===== config.mk =====
export PLATFORM = asap7
export DESIGN_NAME = imem_uart_loader
export DESIGN_NICKNAME = d
export VERILOG_FILES = /design/src/rtl/loader_pkg.sv /design/src/rtl/byte_packer.sv /design/src/rtl/imem_uart_loader.sv
export SDC_FILE = /design/constraint.sdc
export NUM_CORES = 1
export LEC_CHECK = 0
export BUFFER_PORTS_ARGS = -buffer_cell BUFx2_ASAP7_75t_R
export CORE_MARGIN = 1.2
export CORE_UTILIZATION = 30
export CORNER = BC
export DETAILED_ROUTE_END_ITERATION = 6
export PLACE_DENSITY = 0.54
export RECOVER_POWER = 100
export REMOVE_ABC_BUFFERS = 1
export SYNTH_ARGS = -nofsm -noshare
export SYNTH_HDL_FRONTEND = slang
export SYNTH_SLANG_ARGS = --single-unit

===== constraint.sdc =====
# times in ps, capacitances in fF
create_clock -name clk -period 254 [get_ports clk]
set_clock_uncertainty 20 [all_clocks]
set_input_delay 25.4 -clock clk [delete_from_list [all_inputs] [get_ports clk]]
set_output_delay 25.4 -clock clk [all_outputs]
set_load 0.5 [all_outputs]

===== src/rtl/loader_pkg.sv =====
// Shared types and constants for the UART-to-instruction-memory loader.
package loader_pkg;

   typedef enum logic [1:0] {
      COLLECT = 2'd0,
      WRITE   = 2'd1,
      DONE    = 2'd2
   } loader_state_t;

   localparam int BYTES_PER_WORD     = 4;
   localparam int LANE_W             = $clog2(BYTES_PER_WORD);
   localparam int DEF_TIMEOUT_CYCLES = 500_000;

   function automatic logic [31:0] insert_byte(
      input logic [31:0]       w,
      input logic [LANE_W-1:0] lane,
      input logic [7:0]        b
   );
      logic [31:0] r;
      r = w;
      r[{lane, 3'b000} +: 8] = b;
      return r;
   endfunction

endpackage


===== src/rtl/byte_packer.sv =====
// Little-endian byte lane collector with clear and load controls.
module byte_packer
   import loader_pkg::*;
(
   input  logic              clk,
   input  logic              rst_i,
   input  logic              clr_i,
   input  logic              load_i,
   input  logic [7:0]        byte_i,
   output logic [LANE_W-1:0] lane_o,
   output logic [31:0]       word_o
);

   logic [LANE_W-1:0] lane_q, lane_d;
   logic [31:0]       word_q, word_d;

   // clr and load together start a fresh word with this byte in lane 0
   always_comb begin
      lane_d = lane_q;
      word_d = word_q;
      if (clr_i) begin
         lane_d = '0;
         word_d = '0;
      end
      if (load_i) begin
         word_d = insert_byte(word_d, lane_d, byte_i);
         lane_d = lane_d + LANE_W'(1);
      end
   end

   always_ff @(posedge clk) begin
      if (rst_i) begin
         lane_q <= '0;
         word_q <= '0;
      end else begin
         lane_q <= lane_d;
         word_q <= word_d;
      end
   end

   assign lane_o = lane_q;
   assign word_o = word_q;

endmodule


===== src/rtl/imem_uart_loader.sv =====
// Packs UART bytes into 32-bit words and writes them to instruction memory.
module imem_uart_loader
   import loader_pkg::*;
#(
   parameter int NUM_WORDS      = 64,
   parameter int ADDR_W         = 6,
   parameter int TIMEOUT_CYCLES = DEF_TIMEOUT_CYCLES
) (
   input  logic              clk,
   input  logic              rst_n,
   input  logic [7:0]        rx_data,
   input  logic              rx_valid,
   output logic              imem_we,
   output logic [ADDR_W-1:0] imem_addr,
   output logic [31:0]       imem_wdata,
   output logic [ADDR_W:0]   words_loaded,
   output logic              load_done,
   output logic              frame_err
);

   localparam int TO_W = $clog2(TIMEOUT_CYCLES) + 1;
   localparam logic [TO_W-1:0]   TO_LAST   = TO_W'(TIMEOUT_CYCLES - 1);
   localparam logic [ADDR_W:0]   CNT_LAST  = (ADDR_W + 1)'(NUM_WORDS - 1);
   localparam logic [LANE_W-1:0] LANE_LAST = LANE_W'(BYTES_PER_WORD - 1);

   loader_state_t     state_q, state_d;
   logic [ADDR_W:0]   cnt_q, cnt_d;
   logic [ADDR_W-1:0] addr_q, addr_d;
   logic [31:0]       wdata_q, wdata_d;
   logic [TO_W-1:0]   to_q, to_d;
   logic              ferr_q, ferr_d;
   logic              pk_clr, pk_load;
   logic [LANE_W-1:0] lane;
   logic [31:0]       word;

   byte_packer u_packer (
      .clk    (clk),
      .rst_i  (rst_n),
      .clr_i  (pk_clr),
      .load_i (pk_load),
      .byte_i (rx_data),
      .lane_o (lane),
      .word_o (word)
   );

   always_comb begin
      state_d = state_q;
      cnt_d   = cnt_q;
      addr_d  = addr_q;
      wdata_d = wdata_q;
      to_d    = '0;
      ferr_d  = ferr_q;
      pk_clr  = 1'b0;
      pk_load = 1'b0;
      unique case (state_q)
         COLLECT: begin
            pk_load = rx_valid;
            if (rx_valid) begin
               if (lane == LANE_LAST) begin
                  state_d = WRITE;
                  addr_d  = cnt_q[ADDR_W-1:0];
                  wdata_d = insert_byte(word, lane, rx_data);
               end
            end else if (lane != '0) begin
               // stalled mid-word: drop the partial word
               if (to_q == TO_LAST) begin
                  pk_clr = 1'b1;
                  ferr_d = 1'b1;
               end else begin
                  to_d = to_q + TO_W'(1);
               end
            end
         end
         WRITE: begin
            cnt_d  = cnt_q + (ADDR_W + 1)'(1);
            pk_clr = 1'b1;
            if (cnt_q == CNT_LAST) begin
               state_d = DONE;
            end else begin
               state_d = COLLECT;
               pk_load = rx_valid;
            end
         end
         DONE: begin
         end
         default: state_d = COLLECT;
      endcase
   end

   always_ff @(posedge clk) begin
      if (rst_n) begin
         state_q <= COLLECT;
         cnt_q   <= '0;
         addr_q  <= '0;
         wdata_q <= '0;
         to_q    <= '0;
         ferr_q  <= 1'b0;
      end else begin
         state_q <= state_d;
         cnt_q   <= cnt_d;
         addr_q  <= addr_d;
         wdata_q <= wdata_d;
         to_q    <= to_d;
         ferr_q  <= ferr_d;
      end
   end

   assign imem_we      = (state_q == WRITE);
   assign imem_addr    = addr_q;
   assign imem_wdata   = wdata_q;
   assign words_loaded = cnt_q;
   assign load_done    = (state_q == DONE);
   assign frame_err    = ferr_q;

endmodule


==> impl_table.tex <==
\begin{tabular}{lr}
\hline
Metric & Value \\
\hline
\multicolumn{2}{l}{\textbf{STA}} \\
\quad Max Transition Viols Final & 0 \\
\quad Shortest clock period the worst path allows after layout & 243 ps \\
\quad Unrepaired setup endpoints after global routing & false \\
\quad Accumulated negative setup slack & 0 ps \\
\quad Number of setup violations in the final report & 0 \\
\quad Max-Slew Margin vs Limit & 0.624 \\
\quad Setup ws final & 10.7 ps \\
\quad Worst hold margin & 6.46 ps \\
\quad Period utilisation layout & 0.958 \\
\quad Worst-margin pin slew & 120 ps \\
\quad Final number of hold-violating endpoints & 0 \\
\quad Fmax & 4.11 GHz \\
\multicolumn{2}{l}{\textbf{Floorplanning}} \\
\quad Area of the core region & 187 um2 \\
\quad Initial cell density of the core & 0.311 \\
\quad Die area & 266 um2 \\
\quad Horizontal extent of the die & 16.3 um \\
\quad Vert. Die Dim & 16.3 um \\
\quad Count of pins on the block boundary & 59 \\
\quad \# rows & 50 \\
\multicolumn{2}{l}{\textbf{Placed design}} \\
\quad Final weighted congestion of routability-driven global placement & 0.514 \\
\quad Placed wire-length estimate after detailed placement & 801 um \\
\quad Worst Setup Slack post-DPL & 19.8 ps \\
\quad Port Buffer Count & 58 \\
\multicolumn{2}{l}{\textbf{Detailed routing}} \\
\quad Total via count in the routed design & 4017 \\
\quad ANT nets after route & 0 \\
\quad Routed length on M4 & 81 um \\
\quad Wirelength per Cell & 1.78 um \\
\quad Number of iterations in the first detailed-routing pass & 3 \\
\quad Routed via count divided by cell count & 6.33 \\
\quad Topmost layer with routed signal wires & M5 \\
\quad Routed Wire Length & 1.13 mm \\
\quad M3 routed WL & 519 um \\
\quad Number of design-rule violations left by the first detailed-router iteration & 97 \\
\quad DRC violation count after routing & 0 \\
\quad Post-route M2 wirelength & 494 um \\
\multicolumn{2}{l}{\textbf{Power and ir drop}} \\
\quad Maximum vdd drop & 4150 uV \\
\quad Power Dens Cells & 15800 nW/um2 \\
\quad Leakage power & 43.8 nW \\
\multicolumn{2}{l}{\textbf{Logic synthesis}} \\
\quad Register bit count reported by yosys & 94 \\
\quad Most common cell in the synthesized netlist & DFFHQNx1 \\
\quad Largest area contributor in the netlist & DFFHQNx1 \\
\quad Largest cells by area after synthesis & DFFHQNx1 47\%, AOI21x1 8.0\%, NAND2x1 6.9\% \\
\quad Async set or reset register ratio after synthesis & 0 \\
\quad Sequential area share after synthesis & 0.473 \\
\quad Fraction of synthesized cell area taken by the top area cell type & 0.473 \\
\quad Distinct cell type count after synthesis & 21 \\
\quad Total of warnings raised by yosys & 1 \\
\quad Gate count of the mapped netlist & 432 \\
\quad Ranking of synthesized cells by instance count & 94 x DFFHQNx1, 53 x INVx1, 46 x NAND2x1, 40 x AOI21x1, 39 x AO21x1 \\
\quad Summed instance area of the synthesized netlist & 58.0 um2 \\
\quad Mapped Avg Cell Area & 0.134 um2 \\
\quad Most frequently used flop master after synthesis & DFFHQNx1 \\
\multicolumn{2}{l}{\textbf{Finish}} \\
\quad Proportion of layout cells with a drive suffix above 1 & 0.342 \\
\quad Synthesis-to-layout area growth & 20.1\% \\
\quad Post-layout utilization of the core & 0.373 \\
\quad Inserted Diodes & 0 \\
\quad Net count of the finished layout & 541 \\
\multicolumn{2}{l}{\textbf{Worst setup path}} \\
\quad Data required, critical path & 209 ps \\
\quad Worst setup EP type & primary output \\
\quad Worst setup path class & flop to primary output \\
\quad Largest driver fanout on the critical path & 11 \\
\quad Launching element type of the critical path & flop \\
\quad R2r setup slk & 13 ps \\
\quad Arrival time of data at the critical path endpoint & 198 ps \\
\multicolumn{2}{l}{\textbf{GRT}} \\
\quad Tot GR Track Use & 0.0532 \\
\quad GR Overflow Total & 0 \\
\quad Via count of the first global-routing pass & 3745 \\
\quad Pin count of the biggest net entering global routing & 41 \\
\quad Global-route wire length before repair & 1.82 mm \\
\multicolumn{2}{l}{\textbf{Clock network}} \\
\quad TritonCTS buffer count & 9 \\
\quad Clock slew seen by the registers of the worst setup and hold paths & 22 ps \\
\quad Bufs on Longest Clock Path & 2 \\
\quad Number of H-tree levels & 3 \\
\quad Sinks on the clock net & 94 \\
\quad Post-CTS repair timing setup buffer count & 0 \\
\quad Root buffer cell & BUFx4 \\
\quad TritonCTS clock tree & built \\
\quad Clock latency of the later-clocked register in the worst-skew pair & 50 ps \\
\multicolumn{2}{l}{\textbf{Min path}} \\
\quad Hold Crit Class & input pin to flop \\
\multicolumn{2}{l}{\textbf{Job}} \\
\quad Max-cap violations & 0 \\
\multicolumn{2}{l}{\textbf{Status}} \\
\quad Status & complete, no violations \\
\hline
\end{tabular}
[what timing repair did]
item | in CTS | in global routing
resized for setup | 2 | 1
gates cloned | 0 | 0
hold buffers | 34 | 0
setup endpoints to repair | 1 | 1
endpoints found under the hold margin | 39 | 0
[final timing paths]
kind / start / end / cells past startpoint
setup / recovery: state_q[0]$_SDFFE_PP0P_ / imem_we / 6
hold / removal: rst_n / to_q[8]$_SDFF_PP0_ / 4
setup reg to reg: to_q[2]$_SDFF_PP0_ / u_packer.lane_o[0]$_SDFF_PP0_ / 7
hold reg to reg: imem_wdata[23]$_SDFFE_PP0P_ / imem_wdata[23]$_SDFFE_PP0P_ / 1
[kinds of logic (layout without fill, tap and decap cells)]
kind of cell | Yosys count | count (layout) | synth area share
DFF | 94 | 94 | 0.473
and+or+nand+nor | 140 | 140 | 0.228
buffers and inverters | 81 | 184 | 0.0782
xor gates and xnor gates | 8 | 8 | 0.0221
AOI/OAI and AO/OA | 109 | 109 | 0.199
[power by group]
group | switching (mW) | internal (mW) | total [mW]
combinational | 0.0466 | 0.0429 | 0.0895
clock | 0.197 | 0.235 | 0.433
sequential | 0.00781 | 0.571 | 0.579
[cell usage in the layout, fill, tap and decap left out, types with 13 or more instances in the layout]
cell / synthesis / routed
OA211x2: 23 / 23
DFFHQNx1: 94 / 94
AO21x1: 39 / 39
BUFx2: 24 / 104
OR3x1: 13 / 13
OR4x1: 24 / 24
NAND2x1: 46 / 45
INVx1: 53 / 52
AOI21x1: 40 / 40
AND3x1: 29 / 29
[sequential cells by signal, indices dropped and copies added, names as in the netlist]
name and flops:
imem_wdata 32, u_packer.word_o 24, state_q 2, words_loaded 7, frame_err 1, u_packer.lane_o 2, to_q 20, imem_addr 6
[stage by stage]
stage	std cells	power [mW]	cell area, um2
floorplan	404	0.655	55.8
global placement	585	0.681	65.0
detailed placement	585	0.682	65.0
CTS	635	1.11	69.9
global route	635	1.13	69.6
finish	635	1.10	69.6
[layout make-up]
cell class | instances | area (um2)
Fill cell | 903 | 117
Sequential cell | 94 | 27.4
Multi-Input combinational cell | 257 | 26.0
Timing Repair Buffer | 115 | 8.62
Tap cell | 100 | 2.92
Inverter | 53 | 2.35
Clock buffer | 14 | 2.22
Clock inverter | 2 | 0.175
[per-layer routing]
layer	vias to the layer above	track usage
M1	1658	-
M2	2161	0.124
M3	154	0.100
M4	44	0.0173
M5	0	0.0187
M6	0	0
M7	-	0
[worst max-delay path: stages (launching register included)]
cell and delay (ps):
DFFHQNx1 42, BUFx3 18, INVx1 14, NAND2x2 17, INVx3 17, BUFx6f 21, BUFx2 16
No activity file was read; power rests on OpenSTA's default activity.
